--- src/rtl/fp_round_pipe.sv ---
// fp_round_pipe: two-stage round-to-integral for a parameterised binary float.
// Stage 1 locates the rounding window, stage 2 applies the integer increment.
module fp_round_pipe #(
    parameter int EXP_W = 8,
    parameter int MAN_W = 15,
    parameter int TAG_W = 4
) (
    input  logic                   core_clock_i,
    input  logic                   core_reset_i,
    input  logic                   in_valid_i,
    output logic                   in_ready_o,
    input  logic [EXP_W+MAN_W:0]   in_data_i,
    input  logic [1:0]             in_mode_i,
    input  logic [TAG_W-1:0]       in_tag_i,
    output logic                   out_valid_o,
    input  logic                   out_ready_i,
    output logic [EXP_W+MAN_W:0]   out_data_o,
    output logic [TAG_W-1:0]       out_tag_o,
    output logic                   out_inexact_o
);

    localparam int WIDTH = 1 + EXP_W + MAN_W;
    localparam int BIAS  = 2 ** (EXP_W - 1) - 1;

    localparam logic [EXP_W-1:0] EXP_ONES = '1;
    localparam logic [EXP_W-1:0] EXP_BIAS = EXP_W'(BIAS);
    localparam logic [EXP_W-1:0] EXP_HALF = EXP_W'(BIAS - 1);
    localparam logic [EXP_W-1:0] EXP_INT  = EXP_W'(BIAS + MAN_W);
    localparam logic [MAN_W-1:0] MAN_ONES = '1;

    typedef enum logic [1:0] {
        CLS_PASS,
        CLS_SMALL,
        CLS_NORM
    } cls_e;

    typedef enum logic [1:0] {
        RM_FLOOR = 2'b00,
        RM_CEIL  = 2'b01,
        RM_TRUNC = 2'b10,
        RM_RNE   = 2'b11
    } rmode_e;

    typedef struct packed {
        cls_e             cls;
        logic             sign;
        logic [EXP_W-1:0] exp;
        logic [MAN_W-1:0] frac;
        rmode_e           mode;
        logic [TAG_W-1:0] tag;
        logic [MAN_W-1:0] int_mask;
        logic             rnd;
        logic             sticky;
        logic             lsb;
    } s1_t;

    s1_t  s1_d;
    s1_t  s1_q;
    logic s1_valid;
    logic s1_advance;
    logic s2_ready;

    logic             in_sign;
    logic [EXP_W-1:0] in_exp;
    logic [MAN_W-1:0] in_frac;
    logic             is_pass;
    logic             is_small;
    logic             in_nz;
    logic [EXP_W-1:0] unb;
    logic [MAN_W-1:0] disc_mask;
    logic [MAN_W-1:0] rb_mask;

    assign {in_sign, in_exp, in_frac} = in_data_i;

    assign is_pass   = (in_exp == EXP_ONES) | (in_exp >= EXP_INT);
    assign is_small  = in_exp < EXP_BIAS;
    assign in_nz     = (in_exp != '0) | (in_frac != '0);
    assign unb       = in_exp - EXP_BIAS;
    assign disc_mask = MAN_ONES >> unb;
    assign rb_mask   = disc_mask & ~(disc_mask >> 1);

    // |x|<1 reuses the round/sticky encoding: the leading 1 is the round
    // bit only at exponent BIAS-1, and the kept integer part is zero.
    always_comb begin
        s1_d          = '0;
        s1_d.sign     = in_sign;
        s1_d.exp      = in_exp;
        s1_d.frac     = in_frac;
        s1_d.mode     = rmode_e'(in_mode_i);
        s1_d.tag      = in_tag_i;
        s1_d.cls      = CLS_NORM;
        s1_d.int_mask = ~disc_mask;
        s1_d.rnd      = |(in_frac & rb_mask);
        s1_d.sticky   = |(in_frac & (disc_mask >> 1));
        s1_d.lsb      = (unb == '0) | (|(in_frac & (rb_mask << 1)));
        unique case (1'b1)
            is_pass: begin
                s1_d.cls      = CLS_PASS;
                s1_d.int_mask = MAN_ONES;
                s1_d.rnd      = 1'b0;
                s1_d.sticky   = 1'b0;
                s1_d.lsb      = 1'b0;
            end
            is_small: begin
                s1_d.cls      = CLS_SMALL;
                s1_d.int_mask = '0;
                s1_d.rnd      = in_exp == EXP_HALF;
                s1_d.sticky   = ((in_exp < EXP_HALF) & in_nz)
                              | (in_frac != '0);
                s1_d.lsb      = 1'b0;
            end
            default: ;
        endcase
    end

    assign s2_ready   = ~out_valid_o | out_ready_i;
    assign s1_advance = s1_valid & s2_ready;
    assign in_ready_o = ~s1_valid | s1_advance;

    always_ff @(posedge core_clock_i) begin
        if (core_reset_i) begin
            s1_valid <= 1'b0;
            s1_q     <= '0;
        end else if (in_ready_o) begin
            s1_valid <= in_valid_i;
            if (in_valid_i) begin
                s1_q <= s1_d;
            end
        end
    end

    logic             disc;
    logic             inc;
    logic [MAN_W-1:0] kept;
    logic [MAN_W:0]   sum;
    logic [EXP_W-1:0] r_exp;
    logic [MAN_W-1:0] r_frac;
    logic             r_inexact;

    assign disc = s1_q.rnd | s1_q.sticky;
    assign kept = s1_q.frac & s1_q.int_mask;
    assign sum  = {1'b0, kept} + {1'b0, ~s1_q.int_mask}
                + (MAN_W + 1)'(1);

    always_comb begin
        inc = 1'b0;
        unique case (s1_q.mode)
            RM_FLOOR: inc = s1_q.sign & disc;
            RM_CEIL:  inc = ~s1_q.sign & disc;
            RM_TRUNC: inc = 1'b0;
            RM_RNE:   inc = s1_q.rnd & (s1_q.sticky | s1_q.lsb);
        endcase
    end

    // A carry out of the kept field means the magnitude hit the next power
    // of two, so the fraction wraps to zero and the exponent steps up.
    always_comb begin
        r_exp     = s1_q.exp;
        r_frac    = s1_q.frac;
        r_inexact = 1'b0;
        unique case (s1_q.cls)
            CLS_SMALL: begin
                r_exp     = inc ? EXP_BIAS : '0;
                r_frac    = '0;
                r_inexact = disc;
            end
            CLS_NORM: begin
                r_inexact = disc;
                if (!inc) begin
                    r_frac = kept;
                end else if (sum[MAN_W]) begin
                    r_exp  = s1_q.exp + EXP_W'(1);
                    r_frac = '0;
                end else begin
                    r_frac = sum[MAN_W-1:0];
                end
            end
            default: ;
        endcase
    end

    logic [WIDTH-1:0] r_data;

    assign r_data = {s1_q.sign, r_exp, r_frac};

    always_ff @(posedge core_clock_i) begin
        if (core_reset_i) begin
            out_valid_o   <= 1'b0;
            out_data_o    <= '0;
            out_tag_o     <= '0;
            out_inexact_o <= 1'b0;
        end else if (s2_ready) begin
            out_valid_o <= s1_valid;
            if (s1_valid) begin
                out_data_o    <= r_data;
                out_tag_o     <= s1_q.tag;
                out_inexact_o <= r_inexact;
            end
        end
    end

endmodule
--- config.mk ---
export PLATFORM = asap7
export DESIGN_NAME = fp_round_pipe
export DESIGN_NICKNAME = d
export VERILOG_FILES = /design/src/rtl/fp_round_pipe.sv
export SDC_FILE = /design/constraint.sdc
export NUM_CORES = 1
export LEC_CHECK = 0
export BUFFER_PORTS_ARGS = -buffer_cell BUFx2_ASAP7_75t_R
export CORE_MARGIN = 1
export CORE_UTILIZATION = 59
export CORNER = TC
export DETAILED_ROUTE_END_ITERATION = 16
export PLACE_DENSITY_LB_ADDON = 0.12
export SLEW_MARGIN = 10
export SYNTH_ARGS = -nofsm -noshare
export SYNTH_HDL_FRONTEND = slang
export SYNTH_SLANG_ARGS = --single-unit
--- constraint.sdc ---
# times in ps, capacitances in fF
create_clock -name core_clock_i -period 403 [get_ports core_clock_i]
set_clock_uncertainty 15 [all_clocks]
set_input_delay 80.6 -clock core_clock_i [delete_from_list [all_inputs] [get_ports core_clock_i]]
set_output_delay 80.6 -clock core_clock_i [all_outputs]
set_load 2 [all_outputs]
==> flow_metrics.tcl, run 1 <==
set metrics [dict create \
    cts_root_buf "BUFx4" \
    overflow 0 \
    finalCritPeriodShare_pct 96.1 \
    start_util_pct 59.8 \
    cts_buffers 9 \
    cp-endpoint "out_data_o[22]$_SDFFE_PP0P_" \
    cts_tree "built" \
    dp_hpwl_microns 1280 \
    crit_arrival_ps 422 \
    ctsLongestPathBuffers 2 \
    post_drt_via_cell_ratio 8.04 \
    maxSlewViolCount 0 \
    fin_ws_ps 15.8 \
    io-pin-count 65 \
    timing.rr.start "s1_q[12]$_SDFFE_PP0P_" \
    first_pass_iters 4 \
    grt_pass1_wl_microns 2690 \
    grt_pass1_vias 5437 \
    cts_sinks 80 \
    path_cells "INVx1 > AO22x2 > OR5x1 > OR4x1 > OR5x1 > OR3x1 > OA211x2 > AOI211x1" \
    n_antenna_cell 0 \
    crit_path_end_kind "flip-flop" \
    die_h_microns 13.2 \
    rows 41 \
    netlist_area_sq_um 73.6 \
    port_buffers 64 \
    ys_async_sr_fraction_pct 0 \
    ff2ff_path_depth 8 \
    finalHoldViolCount 0 \
    finalSetupViolCount 0 \
    ant_nets 0 \
    synth_area_leaders "DFFHQNx1, OA211x2, NAND2x1, AO21x1, INVx1" \
    rsz0062_at_grt "false" \
    synth_cell_types 37 \
    startpoint "s1_q[12]$_SDFFE_PP0P_" \
    die_x_microns 13.2 \
    fin_tns_setup_ps 0 \
    syn_area_per_cell_sq_um 0.122 \
    power_density_nw_per_um2 7050 \
    wl_per_cell_microns 2.21 \
    critical_path.slowest_cell "DFFHQNx1" \
    worst-path-max-fanout 3 \
    ys_seq_area_share_pct 31.7 \
    htreeDepth 3 \
    status "finished, final reports clean" \
    synth_nets 639 \
    clk_pin_slew_worst_paths_ps 27 \
    fin_nets 712 \
    vias 6153 \
    tightestPinTransition_ps 130 \
    syn2layout_area_growth_pct 12.8 \
    cts_resized 0 \
    syn_inst 605 \
    worst_setup_path_start_kind "flip-flop" \
    cpPeakStageDelay_ps 63 \
    grt_util_all_layers_pct 11.8 \
    drive_above_1_share_pct 38.7 \
    drt_iter0_markers 151 \
    placed_cell_area_sq_um 80.9 \
    finalInstanceArea_sq_um 83.0 \
    drc_errors 0 \
    cp.required_ps 438 \
    critPathKind "reg2reg" \
    synth_area_leader_cell "DFFHQNx1" \
    core_area_sq_um 123 \
    r2r_slack_ps 16 \
    fillers 676 \
    synthFlopType "DFFHQNx1" \
    irDropWorstVdd_uv 4690 \
    r2r-end "out_data_o[22]$_SDFFE_PP0P_" \
    post-cts-setup-buffers 0 \
    maxCapViolations 0 \
    clkLatencyLatePin_ps 66 \
    routed_wl_microns 1690 \
    dieArea_sq_um 173 \
    ys_ff_latch 80 \
    max_freq_mhz 2580 \
    relSlewSlack_pct 59.4 \
    ctsHoldBuffers 0 \
    power_uw 585 \
    pre_cts_slack_ps 5.47 \
    p_leak_nw 70.6 \
    crit_top_cell "OR5x1" \
    synth_top_cell_area_share_pct 31.7 \
    gp_congestion 0.617 \
    ys_warn_count 1 \
    hp-class "in2reg" \
    fin_crit_ps 387 \
    grt_start_max_net_pins 61 \
]
-- sequential cells by signal, indices dropped and copies added, names as in the netlist --
| name | count |
|---|---|
| r_data | 1 |
| out_tag_o | 4 |
| out_data_o | 24 |
| out_valid_o | 1 |
| s1_q | 48 |
| out_inexact_o | 1 |
| s1_valid | 1 |
-- power by group --
group | internal [mW] | switching, mW
clock | 0.0813 | 0.0875
combinational | 0.0708 | 0.0795
sequential | 0.253 | 0.0130
total | 0.405 | 0.180
-- area by class of cell --
| cell class | instances | area (sq um) | area share, % |
|---|---|---|---|
| clock buffers | 11 | 1.56 | 1.88 |
| clock inverters | 5 | 0.423 | 0.509 |
| flip-flops and latches | 80 | 23.3 | 28.1 |
| inverters | 75 | 3.32 | 4.00 |
| well taps | 82 | 2.39 | 2.88 |
| multi-input cells | 413 | 44.1 | 53.2 |
| repair buffers | 99 | 7.84 | 9.45 |
-- per-layer routing --
layer	wire (microns)	global-route usage (%)
M5	38	2.68
M4	240	3.63
M2	645	29.8
M3	762	21.7
M6	0	0
M7	0	0
-- Yosys cell counts, types with 2 or more instances --
| library cell | number |
|---|---|
| AO22x2 | 2 |
| OR3x1 | 21 |
| AOI221x1 | 2 |
| OA21x2 | 27 |
| AOI21x1 | 8 |
| AND5x1 | 6 |
| OA211x2 | 66 |
| AO22x1 | 4 |
| AND4x1 | 14 |
| NOR3x1 | 2 |
| AND3x1 | 22 |
| OAI22x1 | 8 |
| AOI22x1 | 5 |
| AO32x1 | 11 |
| OR4x2 | 3 |
| DFFHQNx1 | 80 |
| AO21x1 | 42 |
| XNOR2x2 | 10 |
| OR2x2 | 8 |
| AO221x1 | 9 |
| OAI21x1 | 10 |
| AND2x2 | 28 |
| OR4x1 | 16 |
| NOR2x1 | 18 |
| OA222x2 | 2 |
| NAND3x1 | 3 |
| AOI211x1 | 8 |
| NAND2x1 | 46 |
| OR5x1 | 10 |
| BUFx2 | 34 |
| INVx1 | 74 |
-- cell usage in the layout, fill, tap and decap left out, drive strengths merged, types with 3 or more instances in the layout --
| master | synthesis | final |
|---|---|---|
| NAND2 | 46 | 46 |
| NAND3 | 3 | 3 |
| XNOR2 | 10 | 10 |
| AND5 | 6 | 6 |
| AND2 | 28 | 28 |
| AO32 | 11 | 11 |
| AOI21 | 8 | 8 |
| OA211 | 66 | 66 |
| AND3 | 22 | 22 |
| BUF | 37 | 110 |
| OR2 | 9 | 9 |
| AOI22 | 5 | 5 |
| OAI22 | 8 | 8 |
| OR5 | 10 | 10 |
| INV | 75 | 80 |
| OA21 | 27 | 27 |
| OAI21 | 10 | 10 |
| NOR2 | 18 | 18 |
| AO221 | 9 | 9 |
| AO22 | 6 | 6 |
| DFFHQN | 80 | 80 |
| AO21 | 42 | 42 |
| AND4 | 14 | 14 |
| OR3 | 21 | 21 |
| AOI211 | 8 | 8 |
| OR4 | 19 | 19 |
-- critical path, delay by kind of cell, from the launching register on --
kind                   cells  cell delay (ps)
buffers and inverters      1               20
AO/OA/AOI/OAI              3               84
AND/OR/NAND/NOR            4              190
flip-flops                 1               63
-- through the flow --
| stage | util, % | hold slack (ps) | instances |
|---|---|---|---|
| 2_1_floorplan | - | 41.4 | 605 |
| 3_3_place_gp | 65.7 | 43.1 | 748 |
| 3_5_place_dp | 65.7 | 42.9 | 748 |
| 4_1_cts | 67.3 | 27.1 | 764 |
| 5_1_grt | 67.4 | 23.4 | 765 |
| 6_report | 67.4 | 27.6 | 765 |
-- how the worst min path moves through the flow --
stage                                      from                     endpoint  slack, ps  cells past startpoint
global placement     out_data_o[8]$_SDFFE_PP0P_   out_data_o[8]$_SDFFE_PP0P_         43                      1
detailed placement  out_data_o[21]$_SDFFE_PP0P_  out_data_o[21]$_SDFFE_PP0P_         43                      1
finish                              in_tag_i[0]        s1_q[18]$_SDFFE_PP0P_         28                      2
global route                        in_tag_i[0]        s1_q[18]$_SDFFE_PP0P_         23                      2
CTS                                 in_tag_i[0]        s1_q[18]$_SDFFE_PP0P_         27                      2
floorplan           out_data_o[21]$_SDFFE_PP0P_  out_data_o[21]$_SDFFE_PP0P_         41                      1
-- cells by family (layout without fill, tap and decap cells) --
kind of cell | Yosys count | after routing | share of synthesized area, %
AO/OA/AOI/OAI | 205 | 205 | 32.4
XOR/XNOR | 10 | 10 | 2.18
buffers and inverters | 112 | 190 | 8.36
flip-flops | 80 | 80 | 31.7
AND/OR/NAND/NOR | 198 | 198 | 25.4
Power figures use the tool's default switching activity.
==> run 2, diff against run 1 <==
--- a/config.mk
+++ b/config.mk
@@ -5,7 +5,9 @@
 export SDC_FILE = /design/constraint.sdc
 export NUM_CORES = 1
 export LEC_CHECK = 0
+export ABC_CLOCK_PERIOD_IN_PS = 403
 export BUFFER_PORTS_ARGS = -buffer_cell BUFx2_ASAP7_75t_R
+export CORE_ASPECT_RATIO = 1.75
 export CORE_MARGIN = 1
 export CORE_UTILIZATION = 59
 export CORNER = TC
==> flow_metrics.tcl, run 2 (synthesis results as in run 1) <==
set metrics [dict create \
    status "finished, final reports clean" \
    placed_cell_area_sq_um 82.2 \
    max_freq_mhz 2540 \
    placed_cells 780 \
    finalHoldViolCount 0 \
    n_antenna_cell 0 \
    fin_nets 718 \
    crit_arrival_ps 428 \
    drc_errors 0 \
    top_regs "s1_q (48), out_data_o (24), out_tag_o (4)" \
    wl_m4_microns 140 \
    cts_resized 0 \
    grtUsagem4_pct 2.34 \
    core_area_sq_um 122 \
    fin_util_pct 69.3 \
    port_buffers 64 \
    die_x_microns 10.4 \
    drt_iter0_markers 182 \
    gp_congestion 0.613 \
    grt_util_all_layers_pct 11.7 \
    finalSetupViolCount 0 \
    cts_tree "built" \
    grt_pass1_wl_microns 2660 \
    instances_no_fill 797 \
    finalInstanceArea_sq_um 84.5 \
    min_from "in_tag_i[3]" \
    rsz0062_at_grt "false" \
    finalCritPeriodShare_pct 97.5 \
    routed_wl_microns 1700 \
    irDropWorstVdd_uv 2120 \
    path_cells "INVx4 > AO22x2 > OR5x1 > OR4x1 > BUFx3 > OR5x1 > OA21x2 > OA211x2 > AOI211x1" \
    fin_crit_ps 393 \
    path_delay_family "simple AND/OR/NAND/NOR gates" \
    worst_setup_path_start_kind "flip-flop" \
    dieArea_sq_um 175 \
    vias 6108 \
    regMostFlops "s1_q" \
    clk_pin_slew_worst_paths_ps 31 \
    startpoint "s1_q[11]$_SDFFE_PP0P_" \
    syn2layout_area_growth_pct 14.8 \
    grt_pass1_vias 5670 \
    ctsLongestPathBuffers 2 \
    ctsHoldBuffers 0 \
    rows 54 \
    timing.rr.start "s1_q[11]$_SDFFE_PP0P_" \
    drt-m2-wl_microns 566 \
    clkLatencyLatePin_ps 67 \
    crit_path_end_kind "flip-flop" \
    cp.buffers_inverters 2 \
    critPathKind "reg2reg" \
    fin_tns_setup_ps 0 \
    grt_use_m3_pct 25.7 \
    ant_nets 0 \
    hp-class "in2reg" \
    tightestPinTransition_ps 122 \
    hold_path_depth 2 \
    wl_per_cell_microns 2.13 \
    cpPeakStageDelay_ps 68 \
    r2r_slack_ps 10 \
    min_to "s1_q[21]$_SDFFE_PP0P_" \
    io-pin-count 65 \
    r2r-end "out_data_o[16]$_SDFFE_PP0P_" \
    layout_common_cells "DFFHQNx1, INVx1, OA211x2, BUFx2, NAND2x1" \
    post_drt_via_cell_ratio 7.66 \
    drive_above_1_share_pct 39.2 \
    die_h_microns 16.8 \
    maxSlewViolCount 0 \
    power_density_nw_per_um2 6820 \
    cts_sinks 80 \
    largest_reg_flops 48 \
    cts_buffers 9 \
    wl_m3_microns 889 \
    start_util_pct 60.3 \
    layout_commonest_cell "DFFHQNx1" \
    grt-busiest-layer "M3" \
    worst-path-max-fanout 5 \
    htreeDepth 3 \
    first_pass_iters 4 \
    grt_start_max_net_pins 48 \
    m2_usage_pct 23.1 \
    ff2ff_path_depth 9 \
    relSlewSlack_pct 61.8 \
    cts_root_buf "BUFx4" \
    overflow 0 \
    power_uw 577 \
    dp_hpwl_microns 1350 \
    crit_top_cell "OR5x1" \
    maxCapViolations 0 \
    critical_path.slowest_cell "DFFHQNx1" \
    p_leak_nw 71.0 \
    cp.required_ps 438 \
]
-- run 2: cell types whose count changed in the layout (fill, tap and decap cells not counted), sizes merged --
cell	before	now
BUF	110	115
INV	80	79
CKINVDC	0	2
-- run 2: area by class of cell --
class                           count  area [sq um]
Multi-Input combinational cell    413          44.1
Tap cell                          108          3.15
Timing Repair Buffer              105          8.31
Fill cell                         720          37.5
Inverter                           75          3.32
Clock inverter                      6          1.15
Sequential cell                    80          23.3
Clock buffer                       10          1.12
-- run 2: timing repair --
action | 4_1_cts | 5_1_grt
endpoints found under the setup margin | 0 | 2
hold endpoints to repair | 0 | 0
setup buffers | 0 | 1
-- run 2: worst max path at each step --
stage	end	slack (ps)	cells past startpoint
5_1_grt	out_data_o[16]$_SDFFE_PP0P_	5	9
2_1_floorplan	out_data_o[22]$_SDFFE_PP0P_	14	9
4_1_cts	out_data_o[16]$_SDFFE_PP0P_	7	9
3_3_place_gp	s1_q[1]$_SDFFE_PP0P_	9	9
6_report	out_data_o[16]$_SDFFE_PP0P_	10	9
3_5_place_dp	s1_q[1]$_SDFFE_PP0P_	5	9
-- run 2: metrics by stage --
step,setup WS (ps),hold WS (ps)
2_1_floorplan,14.3,41.4
3_3_place_gp,9.42,43.1
3_5_place_dp,5.28,43.3
4_1_cts,6.57,25.0
5_1_grt,4.67,22.7
6_report,10.0,26.4
-- run 2: routing by layer --
layer	vias up	part of all wire, %
M5	2	5.8
M3	422	52
M7	-	0.29
M6	2	0
M1	2375	-
M2	3234	33
M4	73	8.2
-- run 2: power by group --
group / switching (mW) / leakage (nW) / internal (mW) / total [mW]
registers: 0.0127 / 18.1 / 0.253 / 0.265
logic: 0.0799 / 50.7 / 0.0716 / 0.152
clock network: 0.0976 / 2.32 / 0.0623 / 0.160
-- run 2: worst reg2reg max path: stages, from the launching register on --
cell,delay (ps)
DFFHQNx1,68
INVx4,15
AO22x2,31
OR5x1,49
OR4x1,56
BUFx3,32
OR5x1,48
OA21x2,20
OA211x2,31
AOI211x1,14
==> run 3, diff against run 2 <==
--- a/config.mk
+++ b/config.mk
@@ -5,11 +5,12 @@
 export SDC_FILE = /design/constraint.sdc
 export NUM_CORES = 1
 export LEC_CHECK = 0
+export ABC_AREA = 1
 export ABC_CLOCK_PERIOD_IN_PS = 403
 export BUFFER_PORTS_ARGS = -buffer_cell BUFx2_ASAP7_75t_R
 export CORE_ASPECT_RATIO = 1.75
 export CORE_MARGIN = 1
-export CORE_UTILIZATION = 59
+export CORE_UTILIZATION = 60
 export CORNER = TC
 export DETAILED_ROUTE_END_ITERATION = 16
 export PLACE_DENSITY_LB_ADDON = 0.12
==> flow_metrics.tcl, run 3 <==
set metrics [dict create \
    status "finished, final reports clean" \
    synth_top_cell_area_share_pct 30.7 \
    timing.rr.start "s1_q[26]$_SDFFE_PP0P_" \
    min_to "s1_q[19]$_SDFFE_PP0P_" \
    synth_area_leaders "DFFHQNx1, OA21x2, NOR2x1, INVx1, NAND2x1" \
    ys_warn_count 1 \
    ys_async_sr_fraction_pct 0 \
    power_uw 576 \
    crit_path_end_kind "flip-flop" \
    placed_cell_area_sq_um 83.9 \
    hp-class "in2reg" \
    n_antenna_cell 0 \
    grt_pass1_vias 5480 \
    grt_start_max_net_pins 46 \
    cts_resized 0 \
    grt_pass1_wl_microns 2550 \
    min_from "in_tag_i[1]" \
    p_leak_nw 71.2 \
    grt_util_all_layers_pct 11.2 \
    fin_tns_setup_ps 0 \
    rows 54 \
    cts_tree "built" \
    synth_cell_types 34 \
    routed_wl_microns 1580 \
    post-cts-setup-buffers 0 \
    fin_crit_ps 364 \
    ff2ff_path_depth 12 \
    dieArea_sq_um 178 \
    worst-path-max-fanout 5 \
    finalCritPeriodShare_pct 90.4 \
    die_h_microns 16.9 \
    cp.required_ps 439 \
    crit_arrival_ps 401 \
    fin_util_pct 69.6 \
    critPathKind "reg2reg" \
    gp_congestion 0.579 \
    vias 5610 \
    overflow 0 \
    drive_above_1_share_pct 34.2 \
    maxCapViolations 0 \
    finalInstanceArea_sq_um 86.0 \
    htreeDepth 3 \
    core_area_sq_um 124 \
    fillers 744 \
    ctsHoldBuffers 0 \
    ys_ff_latch 80 \
    synth_area_leader_cell "DFFHQNx1" \
    layout_commonest_cell "INVx1" \
    netlist_area_sq_um 76.0 \
    ant_nets 0 \
    ctsLongestPathBuffers 2 \
    top_regs "s1_q (48), out_data_o (24), out_tag_o (4)" \
    power_density_nw_per_um2 6690 \
    r2r_slack_ps 39 \
    maxSlewViolCount 0 \
    drc_errors 0 \
    cts_root_buf "BUFx4" \
    largest_reg_flops 48 \
    port_buffers 64 \
    max_freq_mhz 2750 \
    io-pin-count 65 \
    cts_buffers 9 \
    syn_area_per_cell_sq_um 0.118 \
    finalSetupViolCount 0 \
    synth.top_cells.by_count "INVx1, OA21x2, DFFHQNx1" \
    synth.most_common_cell "INVx1" \
    syn2layout_area_growth_pct 13.2 \
    layout_common_cells "INVx1, OA21x2, DFFHQNx1, BUFx2, NOR2x1" \
    clkLatencyLatePin_ps 65 \
    cts_sinks 80 \
    drt_iter0_markers 104 \
    post_drt_via_cell_ratio 6.76 \
    dp_hpwl_microns 1310 \
    rsz0062_at_grt "false" \
    relSlewSlack_pct 61.0 \
    first_pass_iters 4 \
    clk_pin_slew_worst_paths_ps 28 \
    wl_per_cell_microns 1.91 \
    worst_setup_path_start_kind "flip-flop" \
    tightestPinTransition_ps 125 \
    ys_seq_area_share_pct 30.7 \
    r2r-end "out_data_o[22]$_SDFFE_PP0P_" \
    finalHoldViolCount 0 \
    hold_path_depth 2 \
    synthFlopType "DFFHQNx1" \
    start_util_pct 61.5 \
    die_x_microns 10.5 \
    synth_nets 680 \
    fin_nets 751 \
    syn_inst 646 \
    irDropWorstVdd_uv 2550 \
    regMostFlops "s1_q" \
]
-- run 3: cell count changes after synthesis, sizes merged, moves of 11 or more --
cell    delta
OA21      +64
NOR2      +44
OA211     -58
OR4       -13
AOI221    +11
NAND3     +13
BUF       -12
AOI21     +23
AO32      -11
INV       +34
-- run 3: final cells by class --
class	count	area (sq um)	share of cell area, %
Inverter	109	4.83	5.61
Multi-Input combinational cell	432	46.0	53.4
Clock inverter	4	0.598	0.695
Sequential cell	80	23.3	27.1
Timing Repair Buffer	85	6.62	7.69
Tap cell	108	3.15	3.66
Clock buffer	12	1.55	1.80
-- run 3: stage by stage --
step / cells / hold WS [ps] / worst slack [ps]
detailed placement: 814 / 39.1 / 1.22
finish: 830 / 19.6 / 38.8
global placement: 814 / 37.5 / 8.09
floorplan: 646 / 36.4 / 11.9
CTS: 830 / 18.6 / 39.5
global route: 830 / 15.3 / 25.4
-- run 3: worst max path at each step --
stage	startpoint	end	depth (start not counted)
2_1_floorplan	in_data_i[17]	s1_q[2]$_SDFFE_PP0P_	13
3_3_place_gp	in_data_i[15]	s1_q[0]$_SDFFE_PP0P_	14
3_5_place_dp	in_data_i[15]	s1_q[0]$_SDFFE_PP0P_	14
4_1_cts	s1_q[26]$_SDFFE_PP0P_	out_data_o[22]$_SDFFE_PP0P_	12
5_1_grt	s1_q[26]$_SDFFE_PP0P_	out_data_o[22]$_SDFFE_PP0P_	12
6_report	s1_q[26]$_SDFFE_PP0P_	out_data_o[22]$_SDFFE_PP0P_	12
-- run 3: logic make-up (layout without fill, tap and decap cells) --
group	Yosys count	after routing	share of synthesized area (%)
xor+xnor	2	2	0.422
flops	80	80	30.7
compound gates	207	207	30.6
simple gates	223	223	29.4
buf+inv	134	210	8.86
-- run 3: per-layer routing --
metal	share of wire, %	routed length, microns	GRT usage [%]	up-vias
M7	0	0	0	-
M6	0	0	0	0
M5	5.2	83	4.49	0
M4	7.7	122	2.58	64
M3	54	851	25.1	286
M2	33	526	22.1	2955
M1	-	-	-	2305
-- run 3: report_power, final --
group | internal, mW | switching [mW] | total [mW] | leakage (nW)
combinational | 0.0635 | 0.0829 | 0.147 | 50.7
clock | 0.0777 | 0.0867 | 0.164 | 2.47
sequential | 0.252 | 0.0127 | 0.265 | 18.1
total | 0.393 | 0.182 | 0.576 | 71.2
-- run 3: critical path, stage by stage, from the launching register on --
cell      delay (ps)
DFFHQNx1          70
INVx1             20
NOR2x1            19
NOR2x1            20
NAND2x1           18
NOR2x1            26
NAND2x1           32
NOR3x1            37
NAND3x1           30
NOR3x1            18
AOI21x1           17
OAI21x1           11
AOI21x1           14
